This design was run with a modified .lib file in place of the original IHP SG13G2 PDK's. Gate delays, capacitances and power were changed (see the excerpt below), so these are not the results of the original IHP SG13G2. The PDK's .lef, .gds and wire RC files are unchanged.

File: src/rtl/rc4_ksa_engine_pkg.sv
// rc4_ksa_engine_pkg
// Shared constants for the RC4 key-scheduling engine: FSM state encoding,
// operation mode encodings and the S-box depth.
package rc4_ksa_engine_pkg;

  localparam int S_DEPTH = 256;

  typedef logic [3:0] state_t;
  localparam state_t ST_IDLE    = 4'd0;
  localparam state_t ST_INIT_WR = 4'd1;
  localparam state_t ST_RD_I    = 4'd2;
  localparam state_t ST_WAIT_I  = 4'd3;
  localparam state_t ST_CALC_J  = 4'd4;
  localparam state_t ST_RD_J    = 4'd5;
  localparam state_t ST_WAIT_J  = 4'd6;
  localparam state_t ST_WR_I    = 4'd7;
  localparam state_t ST_WR_J    = 4'd8;
  localparam state_t ST_DONE    = 4'd9;

  typedef logic [1:0] mode_t;
  localparam mode_t MODE_INIT = 2'b00;  // identity fill only
  localparam mode_t MODE_KSA  = 2'b01;  // key shuffle only
  localparam mode_t MODE_BOTH = 2'b10;  // fill then shuffle
  localparam mode_t MODE_RSVD = 2'b11;  // ignored

endpackage

File: src/rtl/rc4_ksa_engine_key_sel.sv
// rc4_key_sel
// Holds the key-byte index and selects the current key byte.
// The index wraps at KEY_BYTES-1 with a compare, so no divider is needed.
// Ports:
//   clk, reset : clock, async active-high reset
//   clr        : force index to 0 (held while the engine is not shuffling)
//   adv        : step index by one, wrapping after the last key byte
//   key        : latched key, byte k at key[8k+7:8k]
//   key_byte   : key byte at the current index
module rc4_key_sel
  import rc4_ksa_engine_pkg::*;
#(
  parameter int KEY_BYTES = 3
) (
  input  logic                   clk,
  input  logic                   reset,
  input  logic                   clr,
  input  logic                   adv,
  input  logic [8*KEY_BYTES-1:0] key,
  output logic [7:0]             key_byte
);

  localparam int KW = (KEY_BYTES > 1) ? $clog2(KEY_BYTES) : 1;
  localparam logic [KW-1:0] LAST = KW'(KEY_BYTES - 1);

  logic [KW-1:0]               kidx;
  logic [KEY_BYTES-1:0][7:0]   kb;

  assign kb       = key;
  assign key_byte = kb[kidx];

  always_ff @(posedge clk or posedge reset) begin
    if (reset)        kidx <= '0;
    else if (clr)     kidx <= '0;
    else if (adv)     kidx <= (kidx == LAST) ? '0 : kidx + 1'b1;
  end

endmodule

File: src/rtl/rc4_ksa_engine.sv
// rc4_ksa_engine
// RC4 key-scheduling engine driving an external 256x8 S memory.
// Mode 00 fills S[i]=i, mode 01 runs the key shuffle on the current S
// contents, mode 10 does both. Memory outputs are registered and asserted
// in the same cycle the FSM sits in the corresponding state.
// Ports:
//   clk, reset  : clock, async active-high reset
//   start, mode : operation request (sampled in IDLE) and its mode
//   secret_key  : key, latched on accepted start
//   mem_rdata   : S read data, valid RD_LAT cycles after mem_addr
//   mem_addr, mem_wdata, mem_wren : S memory address / write port
//   busy, done  : operation in progress / one-cycle completion pulse
module rc4_ksa_engine
  import rc4_ksa_engine_pkg::*;
#(
  parameter int KEY_BYTES = 3,
  parameter int RD_LAT    = 1
) (
  input  logic                   clk,
  input  logic                   reset,
  input  logic                   start,
  input  logic [1:0]             mode,
  input  logic [8*KEY_BYTES-1:0] secret_key,
  input  logic [7:0]             mem_rdata,
  output logic [7:0]             mem_addr,
  output logic [7:0]             mem_wdata,
  output logic                   mem_wren,
  output logic                   busy,
  output logic                   done
);

  localparam logic [7:0] LAST_I = 8'(S_DEPTH - 1);
  localparam logic [1:0] WI_LAST = 2'(RD_LAT - 2);
  localparam logic [1:0] WJ_LAST = 2'(RD_LAT - 1);

  state_t                 state;
  mode_t                  mode_q;
  logic [8*KEY_BYTES-1:0] key_q;
  logic [7:0]             i, j, si, sj;
  logic [1:0]             wcnt;
  logic [7:0]             key_byte;
  logic [7:0]             j_nxt, sj_nxt;
  logic                   sj_cap;

  // Index is held at 0 outside the shuffle, which also resets it at entry.
  rc4_key_sel #(.KEY_BYTES(KEY_BYTES)) u_key_sel (
    .clk      (clk),
    .reset    (reset),
    .clr      (state == ST_IDLE || state == ST_INIT_WR),
    .adv      (state == ST_CALC_J),
    .key      (key_q),
    .key_byte (key_byte)
  );

  assign j_nxt = j + mem_rdata + key_byte;

  // WAIT_J spends RD_LAT-1 cycles waiting plus one capture cycle in which
  // mem_rdata holds S[j]; the capture feeds the registered write data of
  // WR_I directly so the write lands in the very next cycle.
  assign sj_cap = (state == ST_WAIT_J) && (wcnt == WJ_LAST);
  assign sj_nxt = sj_cap ? mem_rdata : sj;

  always_ff @(posedge clk or posedge reset) begin
    if (reset) begin
      state     <= ST_IDLE;
      mode_q    <= MODE_INIT;
      key_q     <= '0;
      i         <= '0;
      j         <= '0;
      si        <= '0;
      sj        <= '0;
      wcnt      <= '0;
      mem_addr  <= '0;
      mem_wdata <= '0;
      mem_wren  <= 1'b0;
      busy      <= 1'b0;
      done      <= 1'b0;
    end else begin
      mem_wren <= 1'b0;
      done     <= 1'b0;
      sj       <= sj_nxt;
      case (state)
        ST_IDLE: begin
          if (start && mode != MODE_RSVD) begin
            mode_q   <= mode;
            key_q    <= secret_key;
            i        <= '0;
            j        <= '0;
            busy     <= 1'b1;
            mem_addr <= '0;
            if (mode == MODE_KSA) begin
              state <= ST_RD_I;
            end else begin
              state     <= ST_INIT_WR;
              mem_wdata <= '0;
              mem_wren  <= 1'b1;
            end
          end
        end
        ST_INIT_WR: begin
          i <= i + 8'd1;
          if (i == LAST_I) begin
            if (mode_q == MODE_BOTH) begin
              state    <= ST_RD_I;
              j        <= '0;
              mem_addr <= '0;
            end else begin
              state <= ST_DONE;
              done  <= 1'b1;
              busy  <= 1'b0;
            end
          end else begin
            mem_addr  <= i + 8'd1;
            mem_wdata <= i + 8'd1;
            mem_wren  <= 1'b1;
          end
        end
        ST_RD_I: begin
          wcnt  <= '0;
          state <= (RD_LAT > 1) ? ST_WAIT_I : ST_CALC_J;
        end
        ST_WAIT_I: begin
          if (wcnt == WI_LAST) state <= ST_CALC_J;
          else                 wcnt  <= wcnt + 2'd1;
        end
        ST_CALC_J: begin
          si       <= mem_rdata;
          j        <= j_nxt;
          mem_addr <= j_nxt;
          wcnt     <= '0;
          state    <= ST_RD_J;
        end
        ST_RD_J: state <= ST_WAIT_J;
        ST_WAIT_J: begin
          if (sj_cap) begin
            mem_addr  <= i;
            mem_wdata <= sj_nxt;
            mem_wren  <= 1'b1;
            state     <= ST_WR_I;
          end else begin
            wcnt <= wcnt + 2'd1;
          end
        end
        ST_WR_I: begin
          // With i==j this rewrites the same address; WR_J then leaves si there.
          mem_addr  <= j;
          mem_wdata <= si;
          mem_wren  <= 1'b1;
          state     <= ST_WR_J;
        end
        ST_WR_J: begin
          i <= i + 8'd1;
          if (i == LAST_I) begin
            state <= ST_DONE;
            done  <= 1'b1;
            busy  <= 1'b0;
          end else begin
            state    <= ST_RD_I;
            mem_addr <= i + 8'd1;
          end
        end
        ST_DONE: state <= ST_IDLE;
        default: state <= ST_IDLE;
      endcase
    end
  end

endmodule

File: config.mk
export PLATFORM = ihp-sg13g2
export DESIGN_NAME = rc4_ksa_engine
export DESIGN_NICKNAME = d
export VERILOG_FILES = /design/src/rtl/rc4_ksa_engine_pkg.sv /design/src/rtl/rc4_ksa_engine_key_sel.sv /design/src/rtl/rc4_ksa_engine.sv
export SDC_FILE = /design/constraint.sdc
export NUM_CORES = 1
export LEC_CHECK = 0
export ABC_AREA = 1
export BUFFER_PORTS_ARGS = -buffer_cell sg13g2_buf_2
export CORE_ASPECT_RATIO = 1.75
export CORE_MARGIN = 25
export CORE_UTILIZATION = 40
export CTS_BUF_LIST = sg13g2_buf_16
export CTS_CLUSTER_DIAMETER = 60
export CTS_CLUSTER_SIZE = 8
export DETAILED_ROUTE_END_ITERATION = 10
export GPL_TIMING_DRIVEN = 0
export LIB_FILES = /design/modified/sg13g2_stdcell_typ_1p20V_25C.lib
export SLEW_MARGIN = 20
export SYNTH_ARGS = -nofsm -noshare
export SYNTH_HDL_FRONTEND = slang
export SYNTH_SLANG_ARGS = --single-unit
File: constraint.sdc
create_clock -name clk -period 1.7 [get_ports clk]
set_input_delay 0.34 -clock clk [delete_from_list [all_inputs] [get_ports clk]]
set_output_delay 0.34 -clock clk [all_outputs]
set_load 0.01 [all_outputs]
File: ihp-sg13g2_excerpts/config.mk
# From ihp-sg13g2/config.mk (excerpt)
# The design's config.mk overrides what is set with ?=.
export DONT_USE_CELLS += \
sg13g2_lgcp_1 \
sg13g2_sighold \
sg13g2_slgcp_1 \
sg13g2_dfrbp_2
export MIN_ROUTING_LAYER    ?= Metal2
export MAX_ROUTING_LAYER    ?= Metal5
File: ihp-sg13g2_excerpts/tech.lef
# From ihp-sg13g2/lef/sg13g2_tech.lef (excerpt)
LAYER Metal1
  TYPE ROUTING ;
  DIRECTION HORIZONTAL ;
  PITCH 0.42 ;
  WIDTH 0.16 ;
END Metal1
LAYER Metal2
  TYPE ROUTING ;
  DIRECTION VERTICAL ;
  PITCH 0.48 ;
  WIDTH 0.20 ;
END Metal2
LAYER Metal3
  TYPE ROUTING ;
  DIRECTION HORIZONTAL ;
  PITCH 0.42 ;
  WIDTH 0.20 ;
END Metal3
LAYER Metal4
  TYPE ROUTING ;
  DIRECTION VERTICAL ;
  PITCH 0.48 ;
  WIDTH 0.20 ;
END Metal4
LAYER Metal5
  TYPE ROUTING ;
  DIRECTION HORIZONTAL ;
  PITCH 0.42 ;
  WIDTH 0.20 ;
END Metal5
# From ihp-sg13g2/lef/sg13g2_stdcell.lef (excerpt)
SITE CoreSite
  CLASS CORE ;
  SIZE 0.48 BY 3.78 ;
END CoreSite
File: ihp-sg13g2_excerpts/setRC.tcl
# From ihp-sg13g2/setRC.tcl (excerpt)
# kohm/um and pF/um, for estimates until the routed wires are extracted.
set_layer_rc -layer Metal2 -resistance 2.53519E-03 -capacitance 1.69121E-04
set_layer_rc -layer Metal3 -resistance 1.54329E-03 -capacitance 1.82832E-04
set_layer_rc -layer Metal4 -resistance 6.31424E-04 -capacitance 1.66454E-04
set_layer_rc -layer Metal5 -resistance 6.84051E-04 -capacitance 8.57431E-05
set_wire_rc -signal -resistance 2.07259E-03 -capacitance 1.73072E-04
set_wire_rc -clock -resistance 2.48603E-03 -capacitance 1.44812E-04
File: ihp-sg13g2_excerpts/modified/cells.lib
/* modified .lib (not the original values) */
/* An excerpt, not the whole library; the values are the modified ones that the flow read. It holds,
   for a selection of cell families, the type with the most total area after synthesis of the first
   run. Some cells of the worst setup path after layout of the first run are included. Delay tables
   are given for some arcs of that path, cut to the rows and columns near its slews and loads. Where
   several tables fit an arc's edges, the slowest sets its delay; tables that set no delay on this
   path are left out. Further tables are examples, with their first few index points only. Other
   cells, attributes and tables are omitted. */
/* /design/modified/sg13g2_stdcell_typ_1p20V_25C.lib (modified) */
library (sg13g2_stdcell_typ_1p20V_25C) {
  delay_model : table_lookup;
  capacitive_load_unit (1,pf);
  leakage_power_unit : "1pW";
  time_unit : "1ns";
  voltage_unit : "1V";
  input_threshold_pct_fall : 50;
  input_threshold_pct_rise : 50;
  nom_voltage : 1.2;
  output_threshold_pct_fall : 50;
  output_threshold_pct_rise : 50;
  slew_lower_threshold_pct_fall : 20;
  slew_lower_threshold_pct_rise : 20;
  slew_upper_threshold_pct_fall : 80;
  slew_upper_threshold_pct_rise : 80;
  power_lut_template (POWER_7x7ds1) {
    variable_1 : input_transition_time;
    variable_2 : total_output_net_capacitance;
  }
  lu_table_template (TIMING_DELAY_7x7ds1) {
    variable_1 : input_net_transition;
    variable_2 : total_output_net_capacitance;
  }
  power_lut_template (passive_POWER_7x1ds1) {
    variable_1 : input_transition_time;
  }
  cell (sg13g2_a21o_1) {
    area : 12.7008;
    pin (X) {
      direction : "output";
      function : "((A1*A2)+B1)";
      timing () {
        related_pin : "B1";
        timing_sense : positive_unate;
        timing_type : combinational;
        when : "(A1 * !A2)";
        cell_fall (TIMING_DELAY_7x7ds1) {
          index_1 ("0.0186, 0.0966");
          index_2 ("0.001, 0.0234");
          values ( \
            "0.078422, 0.134635", \
            "0.106619, 0.163155" \
          );
        }
      }
    }
    pin (A1) {
      direction : "input";
      capacitance : 0.00192948;
      rise_capacitance : 0.00192409;
      fall_capacitance : 0.00193488;
    }
    pin (A2) {
      direction : "input";
      capacitance : 0.00199321;
      rise_capacitance : 0.00202449;
      fall_capacitance : 0.00196193;
    }
    pin (B1) {
      direction : "input";
      capacitance : 0.00186846;
      rise_capacitance : 0.00191413;
      fall_capacitance : 0.00182279;
    }
  }
  cell (sg13g2_a21oi_1) {
    area : 9.072;
    cell_leakage_power : 104.174;
    pin (Y) {
      direction : "output";
      function : "!((A1*A2)+B1)";
    }
    pin (A1) {
      direction : "input";
      capacitance : 0.00213988;
      rise_capacitance : 0.00212;
      fall_capacitance : 0.00215976;
    }
    pin (A2) {
      direction : "input";
      capacitance : 0.00216514;
      rise_capacitance : 0.00219803;
      fall_capacitance : 0.00213224;
    }
    pin (B1) {
      direction : "input";
      capacitance : 0.00204359;
      rise_capacitance : 0.00209365;
      fall_capacitance : 0.00199353;
    }
  }
  cell (sg13g2_and4_1) {
    area : 14.5152;
    cell_leakage_power : 116.97;
    pin (X) {
      direction : "output";
      function : "(A*B*C*D)";
      timing () {
        related_pin : "A";
        timing_sense : positive_unate;
        timing_type : combinational;
        cell_rise (TIMING_DELAY_7x7ds1) {
          index_1 ("0.0186, 0.0966");
          index_2 ("0.001, 0.0234");
          values ( \
            "0.0944399, 0.163219", \
            "0.119404, 0.188753" \
          );
        }
      }
    }
    pin (A) {
      direction : "input";
      capacitance : 0.00196691;
      rise_capacitance : 0.00195581;
      fall_capacitance : 0.00197801;
    }
    pin (B) {
      direction : "input";
      capacitance : 0.00207151;
      rise_capacitance : 0.00210012;
      fall_capacitance : 0.00204289;
    }
    pin (C) {
      direction : "input";
      capacitance : 0.00206769;
      rise_capacitance : 0.00210403;
      fall_capacitance : 0.00203135;
    }
    pin (D) {
      direction : "input";
      capacitance : 0.00207429;
      rise_capacitance : 0.00211847;
      fall_capacitance : 0.00203011;
    }
  }
  cell (sg13g2_buf_1) {
    area : 7.2576;
    cell_leakage_power : 114.73;
    pin (X) {
      direction : "output";
      function : "A";
    }
    pin (A) {
      direction : "input";
      capacitance : 0.00162964;
      rise_capacitance : 0.00165077;
      fall_capacitance : 0.00160852;
    }
  }
  cell (sg13g2_buf_8) {
    area : 23.5872;
    pin (X) {
      direction : "output";
      function : "A";
      timing () {
        related_pin : "A";
        timing_sense : positive_unate;
        timing_type : combinational;
        cell_rise (TIMING_DELAY_7x7ds1) {
          index_1 ("0.0186, 0.0966");
          index_2 ("0.001, 0.1872, 0.312");
          values ( \
            "0.054753, 0.126137, 0.169126", \
            "0.0918049, 0.164341, 0.207185" \
          );
        }
      }
    }
    pin (A) {
      direction : "input";
      capacitance : 0.00616736;
      rise_capacitance : 0.00627037;
      fall_capacitance : 0.00606436;
    }
  }
  cell (sg13g2_dfrbpq_1) {
    area : 48.9888;
    cell_leakage_power : 449.254;
    pin (Q) {
      direction : "output";
      function : "IQ";
      timing () {
        related_pin : "CLK";
        timing_sense : non_unate;
        timing_type : rising_edge;
        cell_rise (TIMING_DELAY_7x7ds1) {
          index_1 ("0.0186, 0.0966");
          index_2 ("0.001, 0.0234, 0.039");
          values ( \
            "0.153186, 0.217125, 0.259575", \
            "0.190005, 0.254508, 0.297071" \
          );
        }
      }
    }
    pin (CLK) {
      direction : "input";
      capacitance : 0.00196647;
      rise_capacitance : 0.00210824;
      fall_capacitance : 0.00180108;
      internal_power () {
        rise_power (passive_POWER_7x1ds1) {
          index_1 ("0.0186, 0.0966");
          values ( \
            "0.00938978, 0.00906142" \
          );
        }
      }
    }
    pin (D) {
      direction : "input";
      capacitance : 0.00100793;
      rise_capacitance : 0.00100077;
      fall_capacitance : 0.0010151;
    }
    pin (RESET_B) {
      direction : "input";
      capacitance : 0.00361153;
      rise_capacitance : 0.00361858;
      fall_capacitance : 0.00360565;
    }
    ff (IQ,IQN) {
      clear : "RESET_B'";
      clocked_on : "CLK";
      next_state : "D";
    }
  }
  cell (sg13g2_inv_1) {
    area : 5.4432;
    cell_leakage_power : 91.3546;
    pin (Y) {
      direction : "output";
      function : "!(A)";
    }
    pin (A) {
      direction : "input";
      capacitance : 0.00209324;
      rise_capacitance : 0.00213102;
      fall_capacitance : 0.00205547;
    }
  }
  cell (sg13g2_inv_4) {
    area : 10.8864;
    pin (Y) {
      direction : "output";
      function : "!(A)";
      timing () {
        related_pin : "A";
        timing_sense : negative_unate;
        timing_type : combinational;
        cell_rise (TIMING_DELAY_7x7ds1) {
          index_1 ("0.0186, 0.0966");
          index_2 ("0.001, 0.0936");
          values ( \
            "0.0170442, 0.0860978", \
            "0.0316873, 0.12936" \
          );
        }
      }
    }
    pin (A) {
      direction : "input";
      capacitance : 0.0081914;
      rise_capacitance : 0.00833828;
      fall_capacitance : 0.00804445;
    }
  }
  cell (sg13g2_mux2_1) {
    area : 18.144;
    cell_leakage_power : 201.998;
    pin (X) {
      direction : "output";
      function : "(!S*A0)+(S*A1)";
      timing () {
        related_pin : "A0";
        timing_sense : positive_unate;
        timing_type : combinational;
        cell_rise (TIMING_DELAY_7x7ds1) {
          index_1 ("0.0186, 0.0966, 0.174");
          index_2 ("0.001, 0.0234");
          values ( \
            "0.055989, 0.106037", \
            "0.081157, 0.13144", \
            "0.0982836, 0.1492" \
          );
        }
      }
      internal_power () {
        related_pin : "S";
        rise_power (POWER_7x7ds1) {
          index_1 ("0.0186, 0.0966");
          index_2 ("0.001, 0.0234, 0.039");
          values ( \
            "0.00943984, 0.00983566, 0.00986426", \
            "0.00934485, 0.0097206, 0.00978134" \
          );
        }
      }
    }
    pin (A0) {
      direction : "input";
      capacitance : 0.00233566;
      rise_capacitance : 0.00237133;
      fall_capacitance : 0.00229999;
    }
    pin (A1) {
      direction : "input";
      capacitance : 0.00242307;
      rise_capacitance : 0.0024586;
      fall_capacitance : 0.00238755;
    }
    pin (S) {
      direction : "input";
      capacitance : 0.00424226;
      rise_capacitance : 0.00428114;
      fall_capacitance : 0.00420339;
    }
  }
  cell (sg13g2_nand2_1) {
    area : 7.2576;
    cell_leakage_power : 118.619;
    pin (Y) {
      direction : "output";
      function : "!(A*B)";
      internal_power () {
        related_pin : "B";
        rise_power (POWER_7x7ds1) {
          index_1 ("0.0186, 0.0966, 0.174");
          index_2 ("0.001, 0.0234");
          values ( \
            "0.00138107, 0.00148553", \
            "0.00127306, 0.00138915", \
            "0.00135543, 0.00134549" \
          );
        }
      }
    }
    pin (A) {
      direction : "input";
      capacitance : 0.00193357;
      rise_capacitance : 0.00196152;
      fall_capacitance : 0.00190563;
    }
    pin (B) {
      direction : "input";
      capacitance : 0.00199534;
      rise_capacitance : 0.00207434;
      fall_capacitance : 0.00191633;
    }
  }
  cell (sg13g2_nand2_2) {
    area : 10.8864;
    pin (Y) {
      direction : "output";
      function : "!(A*B)";
      timing () {
        related_pin : "A";
        timing_sense : negative_unate;
        timing_type : combinational;
        cell_fall (TIMING_DELAY_7x7ds1) {
          index_1 ("0.0186, 0.0966");
          index_2 ("0.001, 0.0468, 0.078");
          values ( \
            "0.0266486, 0.123348, 0.187186", \
            "0.0467176, 0.16309, 0.227703" \
          );
        }
      }
    }
    pin (A) {
      direction : "input";
      capacitance : 0.00374639;
      rise_capacitance : 0.00380843;
      fall_capacitance : 0.00368435;
    }
    pin (B) {
      direction : "input";
      capacitance : 0.0038278;
      rise_capacitance : 0.00398805;
      fall_capacitance : 0.00366755;
    }
  }
  cell (sg13g2_nand3_1) {
    area : 9.072;
    pin (Y) {
      direction : "output";
      function : "!(A*B*C)";
      timing () {
        related_pin : "B";
        timing_sense : negative_unate;
        timing_type : combinational;
        cell_fall (TIMING_DELAY_7x7ds1) {
          index_1 ("0.0186, 0.0966");
          index_2 ("0.001, 0.0234");
          values ( \
            "0.0511822, 0.181097", \
            "0.0761289, 0.214142" \
          );
        }
      }
    }
    pin (A) {
      direction : "input";
      capacitance : 0.00192945;
      rise_capacitance : 0.00195355;
      fall_capacitance : 0.00190535;
    }
    pin (B) {
      direction : "input";
      capacitance : 0.00201636;
      rise_capacitance : 0.00208699;
      fall_capacitance : 0.00194573;
    }
    pin (C) {
      direction : "input";
      capacitance : 0.00199604;
      rise_capacitance : 0.00207717;
      fall_capacitance : 0.00191492;
    }
  }
  cell (sg13g2_nor2_1) {
    area : 7.2576;
    cell_leakage_power : 115.264;
    pin (Y) {
      direction : "output";
      function : "!(A+B)";
    }
    pin (A) {
      direction : "input";
      capacitance : 0.00228051;
      rise_capacitance : 0.00225914;
      fall_capacitance : 0.00230189;
    }
    pin (B) {
      direction : "input";
      capacitance : 0.00218929;
      rise_capacitance : 0.00224458;
      fall_capacitance : 0.00213401;
    }
  }
  cell (sg13g2_nor2_2) {
    area : 10.8864;
    pin (Y) {
      direction : "output";
      function : "!(A+B)";
      timing () {
        related_pin : "B";
        timing_sense : negative_unate;
        timing_type : combinational;
        cell_fall (TIMING_DELAY_7x7ds1) {
          index_1 ("0.0186, 0.0966");
          index_2 ("0.001, 0.0234");
          values ( \
            "0.0264745, 0.0637979", \
            "0.0517686, 0.116647" \
          );
        }
      }
    }
    pin (A) {
      direction : "input";
      capacitance : 0.00435249;
      rise_capacitance : 0.0043182;
      fall_capacitance : 0.00438678;
    }
    pin (B) {
      direction : "input";
      capacitance : 0.00420324;
      rise_capacitance : 0.00431334;
      fall_capacitance : 0.00409313;
    }
  }
  cell (sg13g2_o21ai_1) {
    area : 9.072;
    cell_leakage_power : 139.304;
    pin (Y) {
      direction : "output";
      function : "!((A1+A2)*B1)";
      timing () {
        related_pin : "A1";
        timing_sense : negative_unate;
        timing_type : combinational;
        cell_rise (TIMING_DELAY_7x7ds1) {
          index_1 ("0.0186, 0.0966");
          index_2 ("0.001, 0.0234, 0.039");
          values ( \
            "0.0835519, 0.279534, 0.41373", \
            "0.119185, 0.32004, 0.45459" \
          );
        }
      }
    }
    pin (A1) {
      direction : "input";
      capacitance : 0.0034727;
      rise_capacitance : 0.00356811;
      fall_capacitance : 0.00337729;
    }
    pin (A2) {
      direction : "input";
      capacitance : 0.00344082;
      rise_capacitance : 0.00363337;
      fall_capacitance : 0.00324827;
    }
    pin (B1) {
      direction : "input";
      capacitance : 0.00330592;
      rise_capacitance : 0.00339861;
      fall_capacitance : 0.00321323;
    }
  }
  cell (sg13g2_or2_1) {
    area : 9.072;
    cell_leakage_power : 98.8097;
    pin (X) {
      direction : "output";
      function : "(A+B)";
      timing () {
        related_pin : "A";
        timing_sense : positive_unate;
        timing_type : combinational;
        cell_rise (TIMING_DELAY_7x7ds1) {
          index_1 ("0.0186, 0.0966");
          index_2 ("0.001, 0.0234");
          values ( \
            "0.062567, 0.135799", \
            "0.103819, 0.177631" \
          );
        }
      }
    }
    pin (A) {
      direction : "input";
      capacitance : 0.00222187;
      rise_capacitance : 0.00221337;
      fall_capacitance : 0.00223037;
    }
    pin (B) {
      direction : "input";
      capacitance : 0.00206741;
      rise_capacitance : 0.00211406;
      fall_capacitance : 0.00202074;
    }
  }
  cell (sg13g2_xnor2_1) {
    area : 14.5152;
    cell_leakage_power : 297.994;
    pin (Y) {
      direction : "output";
      function : "!(A^B)";
      timing () {
        related_pin : "A";
        timing_sense : non_unate;
        timing_type : combinational;
        cell_rise (TIMING_DELAY_7x7ds1) {
          index_1 ("0.0186, 0.0966, 0.174");
          index_2 ("0.001, 0.0234, 0.039");
          values ( \
            "0.041341, 0.141675, 0.210024", \
            "0.0622727, 0.166123, 0.234748", \
            "0.0752759, 0.187239, 0.256457" \
          );
        }
      }
    }
    pin (A) {
      direction : "input";
      capacitance : 0.00460987;
      rise_capacitance : 0.00463708;
      fall_capacitance : 0.00458265;
    }
    pin (B) {
      direction : "input";
      capacitance : 0.00417241;
      rise_capacitance : 0.00418988;
      fall_capacitance : 0.00415495;
    }
  }
}
(results with the modified .lib)
Cells and area after synthesis of the first run, for the excerpt's cell types
{"lib_cell": "dfrbpq_1", "n": 85, "area_um2": 4164.0}
{"lib_cell": "nand2_1", "n": 107, "area_um2": 776.6}
{"lib_cell": "mux2_1", "n": 33, "area_um2": 598.8}
{"lib_cell": "inv_1", "n": 60, "area_um2": 326.6}
{"lib_cell": "o21ai_1", "n": 35, "area_um2": 317.5}
{"lib_cell": "a21oi_1", "n": 32, "area_um2": 290.3}
{"lib_cell": "nand3_1", "n": 29, "area_um2": 263.1}
{"lib_cell": "xnor2_1", "n": 13, "area_um2": 188.7}
{"lib_cell": "nor2_1", "n": 24, "area_um2": 174.2}
{"lib_cell": "nand2_2", "n": 9, "area_um2": 98.0}
{"lib_cell": "buf_1", "n": 11, "area_um2": 79.8}
{"lib_cell": "buf_8", "n": 3, "area_um2": 70.8}
{"lib_cell": "nor2_2", "n": 5, "area_um2": 54.4}
{"lib_cell": "a21o_1", "n": 4, "area_um2": 50.8}
{"lib_cell": "and4_1", "n": 2, "area_um2": 29.0}
{"lib_cell": "inv_4", "n": 2, "area_um2": 21.8}
{"lib_cell": "or2_1", "n": 1, "area_um2": 9.1}
{"lib_cell": "types not in the excerpt (15)", "n": 60, "area_um2": 700.1}
{"lib_cell": "total", "n": 515, "area_um2": 8213.6}

Slew, load and delay along the final worst setup path of the first run
Extracted parasitics: loads include the wires, and delays are computed at the effective capacitance, not at the whole load.
{"block": "layout_launch", "path_type": "register to register", "launch_clock_arrival_ns": 0.1780}
{"lib_cell": "dfrbpq_1", "pins": "CLK to Q", "edge_in_out": "rise to rise", "input_wire_delay_ns": 0.0000, "input_slew_ns": 0.0215, "output_load_pF": 0.0081, "cell_delay_ns": 0.1749, "out_arrival_ns": 0.3529}
{"lib_cell": "buf_8", "pins": "A to X", "edge_in_out": "rise to rise", "input_wire_delay_ns": 0.0001, "input_slew_ns": 0.0422, "output_load_pF": 0.0200, "cell_delay_ns": 0.0732, "out_arrival_ns": 0.4262}
{"lib_cell": "nand3_1", "pins": "B to Y", "edge_in_out": "rise to fall", "input_wire_delay_ns": 0.0003, "input_slew_ns": 0.0237, "output_load_pF": 0.0098, "cell_delay_ns": 0.1043, "out_arrival_ns": 0.5308}
{"lib_cell": "nor2_2", "pins": "B to Y", "edge_in_out": "fall to rise", "input_wire_delay_ns": 0.0001, "input_slew_ns": 0.0990, "output_load_pF": 0.0057, "cell_delay_ns": 0.0927, "out_arrival_ns": 0.6236}
{"lib_cell": "nand3_1", "pins": "A to Y", "edge_in_out": "rise to fall", "input_wire_delay_ns": 0.0000, "input_slew_ns": 0.0732, "output_load_pF": 0.0125, "cell_delay_ns": 0.1304, "out_arrival_ns": 0.7540}
{"lib_cell": "nor2_2", "pins": "B to Y", "edge_in_out": "fall to rise", "input_wire_delay_ns": 0.0003, "input_slew_ns": 0.1226, "output_load_pF": 0.0077, "cell_delay_ns": 0.1092, "out_arrival_ns": 0.8634}
{"lib_cell": "nand2_2", "pins": "B to Y", "edge_in_out": "rise to fall", "input_wire_delay_ns": 0.0001, "input_slew_ns": 0.0873, "output_load_pF": 0.0205, "cell_delay_ns": 0.0973, "out_arrival_ns": 0.9608}
{"lib_cell": "inv_4", "pins": "A to Y", "edge_in_out": "fall to rise", "input_wire_delay_ns": 0.0009, "input_slew_ns": 0.0728, "output_load_pF": 0.0114, "cell_delay_ns": 0.0371, "out_arrival_ns": 0.9988}
{"lib_cell": "nor2_2", "pins": "B to Y", "edge_in_out": "rise to fall", "input_wire_delay_ns": 0.0001, "input_slew_ns": 0.0288, "output_load_pF": 0.0116, "cell_delay_ns": 0.0490, "out_arrival_ns": 1.0479}
{"lib_cell": "inv_2", "pins": "A to Y", "edge_in_out": "fall to rise", "input_wire_delay_ns": 0.0001, "input_slew_ns": 0.0434, "output_load_pF": 0.0069, "cell_delay_ns": 0.0332, "out_arrival_ns": 1.0812}
{"lib_cell": "nand3_1", "pins": "A to Y", "edge_in_out": "rise to fall", "input_wire_delay_ns": 0.0000, "input_slew_ns": 0.0259, "output_load_pF": 0.0086, "cell_delay_ns": 0.0889, "out_arrival_ns": 1.1701}
{"lib_cell": "inv_2", "pins": "A to Y", "edge_in_out": "fall to rise", "input_wire_delay_ns": 0.0001, "input_slew_ns": 0.0910, "output_load_pF": 0.0049, "cell_delay_ns": 0.0411, "out_arrival_ns": 1.2113}
{"lib_cell": "nand2_2", "pins": "A to Y", "edge_in_out": "rise to fall", "input_wire_delay_ns": 0.0000, "input_slew_ns": 0.0314, "output_load_pF": 0.0070, "cell_delay_ns": 0.0430, "out_arrival_ns": 1.2543}
{"lib_cell": "nand2_2", "pins": "A to Y", "edge_in_out": "fall to rise", "input_wire_delay_ns": 0.0000, "input_slew_ns": 0.0457, "output_load_pF": 0.0337, "cell_delay_ns": 0.0763, "out_arrival_ns": 1.3307}
{"lib_cell": "buf_8", "pins": "A to X", "edge_in_out": "rise to rise", "input_wire_delay_ns": 0.0014, "input_slew_ns": 0.0810, "output_load_pF": 0.0184, "cell_delay_ns": 0.0911, "out_arrival_ns": 1.4232}
{"lib_cell": "buf_8", "pins": "A to X", "edge_in_out": "rise to rise", "input_wire_delay_ns": 0.0004, "input_slew_ns": 0.0248, "output_load_pF": 0.0456, "cell_delay_ns": 0.0742, "out_arrival_ns": 1.4977}
{"lib_cell": "a21oi_2", "pins": "B1 to Y", "edge_in_out": "rise to fall", "input_wire_delay_ns": 0.0016, "input_slew_ns": 0.0343, "output_load_pF": 0.0045, "cell_delay_ns": 0.0248, "out_arrival_ns": 1.5241}
{"lib_cell": "a21o_1", "pins": "B1 to X", "edge_in_out": "fall to fall", "input_wire_delay_ns": 0.0000, "input_slew_ns": 0.0494, "output_load_pF": 0.0032, "cell_delay_ns": 0.0950, "out_arrival_ns": 1.6191}
{"block": "layout_path_end", "arrival_time_ns": 1.6191, "required_ns": 1.7678, "path_slack_ns": 0.1487}

(results with the modified .lib)
==> results of run 1 <==
[final cells by class]
type                    count  area [um^2]
plain buffers              20          229
fillers                  1139        10000
clock buffers              17          771
multi-input cells         343         3450
flip-flops and latches     85         4160
inverters                  67          386
repair buffers             99          856
clock inverters            11         59.9
[state kept, by name, summed over array words and instances, names as in the netlist]
register,flops
i,8
busy,1
mem_wdata,8
mem_wren,1
state,4
sj,8
j,8
u_key_sel.kidx,2
mem_addr,8
mode_q,2
wcnt,2
si,8
key_q,24
done,1
[tightest hold or removal path, delay by kind of cell (launching register included)]
| kind | cells | cell delay (ns) |
|---|---|---|
| buf+inv | 1 | 0.03 |
| compound gates | 1 | 0.04 |
| flops | 1 | 0.16 |
[layer usage]
layer / share of wire [%] / global-route usage (%)
Metal2: 55 / 17.2
Metal3: 39 / 8.48
Metal4: 5.6 / 0.141
Metal5: 0.15 / 0
[cell families after synthesis]
group                  count (synthesis)
AND/OR/NAND/NOR                      200
flip-flops                            85
multiplexers                          33
AO/OA/AOI/OAI                         84
buffers and inverters                 87
XOR/XNOR                              26
[path summary, 6_finish.rpt]
kind	slack, ns	to
setup / recovery	0.15	mem_addr[2]
hold / removal	0.26	busy
setup reg to reg	0.15	mem_addr[2]
hold reg to reg	0.26	busy
max in group asynchronous	0.44	key_q[17]
min in group asynchronous	0.64	j[5]
[power by group]
| part | total (uW) | internal, uW | switching [uW] |
|---|---|---|---|
| registers | 3500 | 3290 | 212 |
| clock network | 1640 | 1130 | 509 |
| logic | 2520 | 1110 | 1410 |
| total | 7660 | 5530 | 2130 |
[through the flow]
stage	utilization [%]	TNS (ns)	area [um^2]
2_1_floorplan	-	0	8210
3_3_place_gp	43.8	-46.00	8710
3_5_place_dp	44.8	-1.34	8920
4_1_cts	49.3	0	9820
5_1_grt	49.8	-0.00928	9920
6_report	49.8	0	9920
[repair_timing]
action	CTS	global route
setup endpoints to repair	12	22
pin swaps	5	10
gates resized for setup	4	10
endpoints found under the hold margin	0	0
setup buffers	7	8
[placed cells by master (no fill, tap or decap), types with 13 or more instances in the layout]
master | synthesis | layout
buf_16 | 0 | 17
o21ai_1 | 35 | 35
xor2_1 | 13 | 13
nand2_1 | 107 | 107
a21oi_1 | 32 | 32
inv_1 | 60 | 70
xnor2_1 | 13 | 13
nand3_1 | 29 | 29
buf_2 | 3 | 62
mux2_1 | 33 | 33
nor2_1 | 24 | 22
dfrbpq_1 | 85 | 85
buf_1 | 11 | 47
==> results.sh, run 1 <==
export IMPL_synthSimpleGateAreaFrac_pct=20.0
export IMPL_finish_cell_count_without_fillers=642
export IMPL_yosysSeqAreaShare_pct=50.7
export IMPL_grt_antenna_before_repair=0
export IMPL_synthMostInstantiatedCell="nand2_1"
export IMPL_hold_path_depth=2
export IMPL_drt_pass1_iterations=4
export IMPL_final_min_period_over_clock_period_pct=91.3
export IMPL_route_antenna_remaining_nets=0
export IMPL_grt_start_max_net_pins=17
export IMPL_floorplan_tapcells=0
export IMPL_number_of_instances_in_the_synthesized_netlist=515
export IMPL_max_capacitance_violation_total=0
export IMPL_report_power_total_uw=7660
export IMPL_fp_dieH_um=240
export IMPL_io_buffers=55
export IMPL_slew_at_the_pin_with_the_worst_max_slew_slack_ns=0.323
export IMPL_floorplan_die_width_um=158
export IMPL_worst_clock_skew_ns=0.00506
export IMPL_synth_mux_area_fraction_pct=7.29
export IMPL_run_status="finished, violations left"
export IMPL_crit_path_max_incr_delay_ns=0.17
export IMPL_initial_utilization_pct=41.2
export IMPL_wl_metal3_um=6570
export IMPL_routedLengthmetal2_um=9410
export IMPL_critical_path_buf_inv_count=6
export IMPL_floorplan_io_pins=56
export IMPL_violations_in_the_final_reports="max-fanout violations"
export IMPL_clk_path_buf_depth=2
export IMPL_worst_reg_to_reg_path_cell_count=17
export IMPL_vdd_ir_drop_worst_mv=28.0
export IMPL_average_via_count_per_standard_cell=5.86
export IMPL_timing_final_ws_setup_ns=0.149
export IMPL_crit_path_cell_trace="buf_8, nand3_1, nor2_2, nand3_1, nor2_2, nand2_2, inv_4, nor2_2, inv_2, nand3_1, inv_2, nand2_2, nand2_2, buf_8, buf_8, a21oi_2, a21o_1"
export IMPL_timing_worst_setup_path_type="flop to flop"
export IMPL_cts_inserted_buffers=17
export IMPL_hold_path_startpoint="busy"
export IMPL_synthDominantCellAreaShare_pct=50.7
export IMPL_path_max_fanout=8
export IMPL_synth_compound_area_share_pct=10.0
export IMPL_worstReg2RegStart="i[0]"
export IMPL_crit_path_top_delay_cell="dfrbpq_1"
export IMPL_clock_sinks=85
export IMPL_ys_flop_type="dfrbpq_1"
export IMPL_vias=3763
export IMPL_yosys_register_bits=85
export IMPL_synthXorXnorAreaFrac_pct=4.59
export IMPL_synth_net_count=552
export IMPL_pre_cts_ws_ns=-0.218
export IMPL_report_final_slew_viol_count=0
export IMPL_critical_path_arrival_ns=1.62
export IMPL_setup_violations=0
export IMPL_flow_area_growth_from_synthesis_pct=20.7
export IMPL_synthTopCellsByCount="107 x nand2_1, 85 x dfrbpq_1, 60 x inv_1"
export IMPL_number_of_global_route_vias_before_repair=3802
export IMPL_finalHoldViolations=0
export IMPL_synth_comb_area_leader="simple AND/OR/NAND/NOR gates"
export IMPL_clock_tree_htree_level_count=4
export IMPL_detailroute_wirelength_metal4_um=951
export IMPL_clk_pin_slew_ns=0.02
export IMPL_tritoncts_clock_tree="done"
export IMPL_hold_ws_ns=0.262
export IMPL_syn_avg_cell_area_um2=15.9
export IMPL_timing_critical_path_depth=17
export IMPL_worstSkewPairLatency_ns=0.18
export IMPL_gp_routability_congestion=0.491
export IMPL_clock_fmax_ghz=0.645
export IMPL_drt_first_iter_violations=276
export IMPL_critical_path_endpoint_category="flop"
export IMPL_crit_path_start="i[0]"
export IMPL_wire_length_of_the_first_global_routing_pass_um=25900
export IMPL_cts_hold_buffers_added=0
export IMPL_fanout_violations=1
export IMPL_synth_area_mm2=0.00821
export IMPL_worst_setup_path_start_kind="flop"
export IMPL_p_leak_uw=0.791
export IMPL_clockRootBuffer="buf_16"
export IMPL_place_detailed_hpwl_um=13700
export IMPL_timing_max_slew_rel_slack_pct=87.1
export IMPL_final_layout_net_count=670
export IMPL_post_route_min_period_ns=1.55
export IMPL_power_per_cell_area_mw_per_mm2=773
export IMPL_overflow=0
export IMPL_synthTopCellsByArea="dfrbpq_1 51%, nand2_1 9.5%, mux2_1 7.3%"
export IMPL_antenna_cells=0
export IMPL_core_rowCount=49
export IMPL_routedWlPerCell_um=26.4
export IMPL_path_delay_family="simple AND/OR/NAND/NOR gates"
export IMPL_hold_path_class="flop to flop"
export IMPL_synth_largest_area_cell="dfrbpq_1"
export IMPL_cp_data_required_time_ns=1.77
export IMPL_post_route_cells_drive_above_1_share_pct=18.1
export IMPL_wl_final_um=17000
export IMPL_core_area_mm2=0.0199
export IMPL_synth_cell_type_count=32
export IMPL_yosys_warnings=1
export IMPL_dpl_cell_count=599
export IMPL_drcViolationCount=0
export IMPL_fp_dieArea_mm2=0.0379
export IMPL_grt_usage_pct=6.24
Power figures use the tool's default switching activity.
==> run 2, diff against run 1 <==
CORE_ASPECT_RATIO = default   (was 1.75)
(results with the modified .lib)
==> run 2 against run 1 <==
- the flow still finishes with violations (max-fanout violations)
- maximum frequency is 3.4% lower
- design area is 0.88% lower
- die area is 1.5% lower
- global-route usage is 0.19 points lower
- critical path type unchanged
- critical endpoint is now mem_addr[7]
==> results.sh, run 2 (synthesis gave the netlist of run 1 again) <==
export IMPL_grt_antenna_before_repair=0
export IMPL_sw_frac_of_total_pct=27.5
export IMPL_p_seq_share_pct=46.1
export IMPL_timing_rr_end="mem_addr[7]"
export IMPL_wl_final_um=16400
export IMPL_gp_routability_congestion=0.501
export IMPL_initial_utilization_pct=41.2
export IMPL_route_antenna_remaining_nets=0
export IMPL_netSwitchingPower_uw=2100
export IMPL_clock_sinks=85
export IMPL_worstSkewPairLatency_ns=0.18
export IMPL_footprint_of_the_multi_input_gates_mm2=0.00345
export IMPL_post_route_min_period_ns=1.61
export IMPL_setup_violations=0
export IMPL_critical_path_endpoint_category="flop"
export IMPL_floorplan_io_pins=56
export IMPL_hold_ws_ns=0.268
export IMPL_io_buffers=55
export IMPL_regMostFlops="key_q"
export IMPL_drt_first_iter_violations=134
export IMPL_fp_dieH_um=193
export IMPL_floorplan_die_width_um=193
export IMPL_drt_pass1_iterations=4
export IMPL_core_rowCount=37
export IMPL_worstReg2RegStart="state[0]"
export IMPL_core_area_mm2=0.0199
export IMPL_clock_fmax_ghz=0.623
export IMPL_floorplan_tapcells=0
export IMPL_post_route_cells_drive_above_1_share_pct=17.5
export IMPL_layout_cells_most_common_list="107 x nand2_1, 85 x dfrbpq_1, 71 x inv_1, 61 x buf_2, 41 x buf_1"
export IMPL_crit_path_start="state[0]"
export IMPL_fp_dieArea_mm2=0.0374
export IMPL_grt_usage_pct=6.06
export IMPL_final_min_period_over_clock_period_pct=94.5
export IMPL_drcViolationCount=0
export IMPL_place_detailed_hpwl_um=13100
export IMPL_worst_reg_to_reg_path_cell_count=13
export IMPL_clockRootBuffer="buf_16"
export IMPL_grt_start_max_net_pins=17
export IMPL_violations_in_the_final_reports="max-fanout violations"
export IMPL_wire_length_of_the_first_global_routing_pass_um=25100
export IMPL_report_final_slew_viol_count=0
export IMPL_final_seq_area_mm2=0.00416
export IMPL_timing_final_ws_setup_ns=0.0940
export IMPL_antenna_cells=0
export IMPL_timing_worst_setup_path_type="flop to flop"
export IMPL_combinationalPowerShare_pct=32.2
export IMPL_vdd_ir_drop_worst_mv=9.28
export IMPL_cts_inserted_buffers=17
export IMPL_slew_at_the_pin_with_the_worst_max_slew_slack_ns=0.391
export IMPL_fill_cells=1144
export IMPL_p_leak_uw=0.794
export IMPL_hold_path_startpoint="busy"
export IMPL_overflow=0
export IMPL_fanout_violations=1
export IMPL_clock_tree_htree_level_count=4
export IMPL_cp_data_required_time_ns=1.76
export IMPL_timing_max_slew_rel_slack_pct=84.4
export IMPL_finish_cell_count_without_fillers=633
export IMPL_layout_commonest_cell="nand2_1"
export IMPL_r2r_slack_ns=0.09
export IMPL_pre_cts_ws_ns=-0.109
export IMPL_worst_setup_path_start_kind="flop"
export IMPL_path_max_fanout=8
export IMPL_internal_power_uw=5520
export IMPL_clk_path_buf_depth=2
export IMPL_routedWlPerCell_um=25.8
export IMPL_tritoncts_clock_tree="done"
export IMPL_worst_clock_skew_ns=0.00427
export IMPL_largest_register_ffs=24
export IMPL_clk_pin_slew_ns=0.02
export IMPL_clkPwrFrac_pct=21.7
export IMPL_dpl_cell_count=597
export IMPL_critical_path_arrival_ns=1.67
export IMPL_crit_path_end="mem_addr[7]"
export IMPL_average_via_count_per_standard_cell=5.88
export IMPL_flow_area_growth_from_synthesis_pct=19.7
export IMPL_vias=3724
export IMPL_power_per_cell_area_mw_per_mm2=776
export IMPL_hold_path_class="flop to flop"
export IMPL_run_status="finished, violations left"
export IMPL_number_of_global_route_vias_before_repair=3856
export IMPL_final_layout_net_count=661
export IMPL_max_capacitance_violation_total=0
export IMPL_finalHoldViolations=0
[run 2: cell types whose count changed in the layout (fill, tap and decap cells not counted), sizes merged]
cell  delta
buf      -9
[run 2: how the worst min path moves through the flow]
stage	to	depth (start not counted)	slack, ns
global placement	busy	2	0.26
finish	busy	2	0.27
global route	key_q[7]	1	0.28
floorplan	key_q[10]	1	0.26
CTS	busy	2	0.27
detailed placement	busy	2	0.26
[run 2: critical path, cell delays in order, from the launching register on]
cell      delay (ns)
dfrbpq_1        0.16
buf_1           0.12
nor4_2          0.34
o21ai_1         0.22
inv_4           0.10
nand3_1         0.13
inv_2           0.04
nand2_2         0.05
nand2_2         0.06
buf_1           0.09
inv_2           0.04
nand4_1         0.04
inv_1           0.04
a21oi_1         0.06
[run 2: power by group through the flow]
| stage | combinational [uW] | clock (uW) | sequential, uW |
|---|---|---|---|
| after floorplan | 1690 | 0 | 3500 |
| after global placement | 2260 | 0 | 3540 |
| after detailed placement | 2390 | 0 | 3540 |
| after CTS | 2410 | 1680 | 3530 |
| after global routing | 2780 | 1760 | 3590 |
| final | 2460 | 1650 | 3520 |
[run 2: through the flow]
step / TNS [ns] / utilization, % / instance area [um^2] / power [uW]
6_report: 0 / 49.3 / 9830 / 7630
5_1_grt: -0.0331 / 49.3 / 9830 / 8130
4_1_cts: 0 / 48.9 / 9760 / 7620
3_5_place_dp: -0.432 / 44.7 / 8910 / 5930
3_3_place_gp: -44.21 / 43.7 / 8710 / 5790
2_1_floorplan: 0 / - / 8210 / 5190
[run 2: final cells by class]
cell class	count	area share [%]
flip-flops and latches	85	42.4
plain buffers	20	2.27
repair buffers	90	7.94
clock buffers	17	7.84
clock inverters	11	0.609
inverters	67	3.91
multi-input cells	343	35.1
[run 2: metal layers]
metal | up-vias | routed length (um) | GRT usage [%]
Metal3 | 69 | 7460 | 9.91
Metal1 | 1973 | - | -
Metal4 | 0 | 504 | 0.0967
Metal5 | - | 0 | 0
Metal2 | 1682 | 8400 | 14.7
[run 2: repair_timing]
item | 4_1_cts | 5_1_grt
hold buffers | 0 | 0
pin swaps | 2 | 6
gates resized for setup | 1 | 8
setup buffers | 2 | 6
setup endpoints to repair | 5 | 33
==> run 3, diff against run 2 <==
CELL_PAD_IN_SITES_DETAIL_PLACEMENT = 0   (was default)
CELL_PAD_IN_SITES_GLOBAL_PLACEMENT = 1   (was default)
PLACE_DENSITY_LB_ADDON = 0.1   (was default)
(results with the modified .lib)
==> run 3 against run 2 <==
- the run still ends with max-fanout violations unresolved
- critical endpoint is now mem_addr[5]
- via count fell by 1.5%
- worst setup slack barely moved
- routed wire length rose by 5.5%
- sequential share of layout area fell by 0.21 points
- critical path type unchanged
- die area did not move
- cell count rose by 0.95%
- critical path depth rose by 2
- first-iteration DRC count rose by 42%
- design area rose by 0.50%
- utilization rose by 0.25 points
- combinational power barely moved
- count of clock-buffer cells in the layout did not move
==> results.sh, run 3 (synthesis gave the netlist of run 1 again) <==
export IMPL_worst_setup_path_start_kind="flop"
export IMPL_clockRootBuffer="buf_16"
export IMPL_core_rowCount=37
export IMPL_io_buffers=55
export IMPL_clock_sinks=85
export IMPL_path_max_fanout=8
export IMPL_place_detailed_hpwl_um=13700
export IMPL_post_route_min_period_ns=1.61
export IMPL_fp_dieH_um=193
export IMPL_worst_clock_skew_ns=0.00320
export IMPL_run_status="finished, violations left"
export IMPL_vdd_ir_drop_worst_mv=6.87
export IMPL_fp_dieArea_mm2=0.0374
export IMPL_final_min_period_over_clock_period_pct=94.5
export IMPL_flow_area_growth_from_synthesis_pct=20.3
export IMPL_violations_in_the_final_reports="max-fanout violations"
export IMPL_layout_commonest_cell="nand2_1"
export IMPL_grt_usage_pct=6.50
export IMPL_crit_path_max_incr_delay_ns=0.18
export IMPL_core_area_mm2=0.0199
export IMPL_route_antenna_remaining_nets=0
export IMPL_slew_at_the_pin_with_the_worst_max_slew_slack_ns=0.340
export IMPL_routedWlPerCell_um=27.0
export IMPL_grt_antenna_before_repair=0
export IMPL_crit_path_top_delay_cell="dfrbpq_1"
export IMPL_worstSkewPairLatency_ns=0.18
export IMPL_hold_ws_ns=0.263
export IMPL_fanout_violations=1
export IMPL_critical_path_buf_inv_count=4
export IMPL_initial_utilization_pct=41.2
export IMPL_timing_max_slew_rel_slack_pct=86.4
export IMPL_finish_cell_count_without_fillers=639
export IMPL_pre_cts_ws_ns=-0.141
export IMPL_cts_inserted_buffers=17
export IMPL_grt_setup_unrepaired="true"
export IMPL_floorplan_die_width_um=193
export IMPL_drcViolationCount=0
export IMPL_clock_fmax_ghz=0.623
export IMPL_max_capacitance_violation_total=0
export IMPL_critical_path_arrival_ns=1.67
export IMPL_average_via_count_per_standard_cell=5.74
export IMPL_clk_path_buf_depth=2
export IMPL_crit_path_cell_trace="buf_8, nand3_1, nor2_2, nand3_1, nor2_2, nand2_2, a22oi_1, nand3_1, inv_2, nand2_2, nand2_2, buf_8, buf_8, a21oi_1, nand2b_1"
export IMPL_largest_register_ffs=24
export IMPL_wl_final_um=17300
export IMPL_finalHoldViolations=0
export IMPL_critical_path_endpoint_category="flop"
export IMPL_p_leak_uw=0.782
export IMPL_tritoncts_clock_tree="done"
export IMPL_path_delay_family="simple AND/OR/NAND/NOR gates"
export IMPL_overflow=0
export IMPL_vias=3669
export IMPL_post_route_cells_drive_above_1_share_pct=18.2
export IMPL_floorplan_io_pins=56
export IMPL_drt_first_iter_violations=190
export IMPL_cts_hold_buffers_added=0
export IMPL_timing_final_ws_setup_ns=0.0937
export IMPL_layout_cells_most_common_list="107 x nand2_1, 85 x dfrbpq_1, 71 x inv_1, 66 x buf_2, 43 x buf_1"
export IMPL_floorplan_tapcells=0
export IMPL_fill_cells=1190
export IMPL_timing_worst_setup_path_type="flop to flop"
export IMPL_clock_tree_htree_level_count=4
export IMPL_report_power_total_uw=7630
export IMPL_final_layout_net_count=667
export IMPL_setup_violations=0
export IMPL_cp_data_required_time_ns=1.76
export IMPL_gp_routability_congestion=0.503
export IMPL_report_final_slew_viol_count=0
export IMPL_clk_pin_slew_ns=0.02
export IMPL_hold_path_class="flop to flop"
export IMPL_grt_start_max_net_pins=17
export IMPL_antenna_cells=0
export IMPL_power_per_cell_area_mw_per_mm2=773
export IMPL_regMostFlops="key_q"
export IMPL_drt_pass1_iterations=4
export IMPL_number_of_global_route_vias_before_repair=3977
export IMPL_dpl_cell_count=598
export IMPL_wire_length_of_the_first_global_routing_pass_um=26800
-- run 3: changes by cell type in the layout (fill, tap and decap cells not counted), sizes merged --
| cell | change |
|---|---|
| buf | +6 |
-- run 3: metal layers --
| metal | part of all wire, % | wire length, um | vias to the layer above | global-route usage (%) |
|---|---|---|---|---|
| Metal4 | 1.6 | 275 | 0 | 0.169 |
| Metal5 | 0 | 0 | - | 0 |
| Metal1 | - | - | 1978 | - |
| Metal2 | 51 | 8740 | 1657 | 15.2 |
| Metal3 | 48 | 8250 | 34 | 11.1 |
-- run 3: report_power, final --
| part | internal [uW] | switching, uW |
|---|---|---|
| Combinational | 1100 | 1380 |
| Clock | 1130 | 529 |
| Sequential | 3290 | 209 |
-- run 3: repair_timing --
item	CTS	global route
resized for setup	3	8
hold endpoints to repair	0	0
setup endpoints to repair	7	22
setup buffers	6	7
pin swaps	5	9
-- run 3: cell type report --
type / count / area [um^2] / area share [%]
clock inverter: 11 / 59.9 / 0.606
sequential: 85 / 4160 / 42.1
inverter: 67 / 385 / 3.89
multi-input combinational: 343 / 3450 / 34.9
timing repair buffer: 96 / 826 / 8.36
clock buffer: 17 / 771 / 7.81
buffer: 20 / 223 / 2.26
-- run 3: tightest hold or removal path: stages (launching register included) --
cell      delay [ns]
dfrbpq_1        0.16
inv_1           0.03
a21oi_1         0.04
-- run 3: per-stage QoR --
step	TNS [ns]	utilization [%]	cell area, um^2
floorplan	0	-	8210
global placement	-47.73	43.7	8710
detailed placement	-0.607	44.7	8920
CTS	-0.00513	49.2	9800
global route	-0.0289	49.5	9880
finish	0	49.5	9880
-- run 3: path summary, 6_finish.rpt --
check                      start     endpoint  slack (ns)  cells past startpoint
max in group asynchronous  reset         busy        0.56                      5
setup reg to reg            i[0]  mem_addr[5]        0.09                     15
hold reg to reg             busy         busy        0.26                      2
min in group asynchronous  reset         j[5]        0.57                      3
setup / recovery            i[0]  mem_addr[5]        0.09                     15
hold / removal              busy         busy        0.26                      2
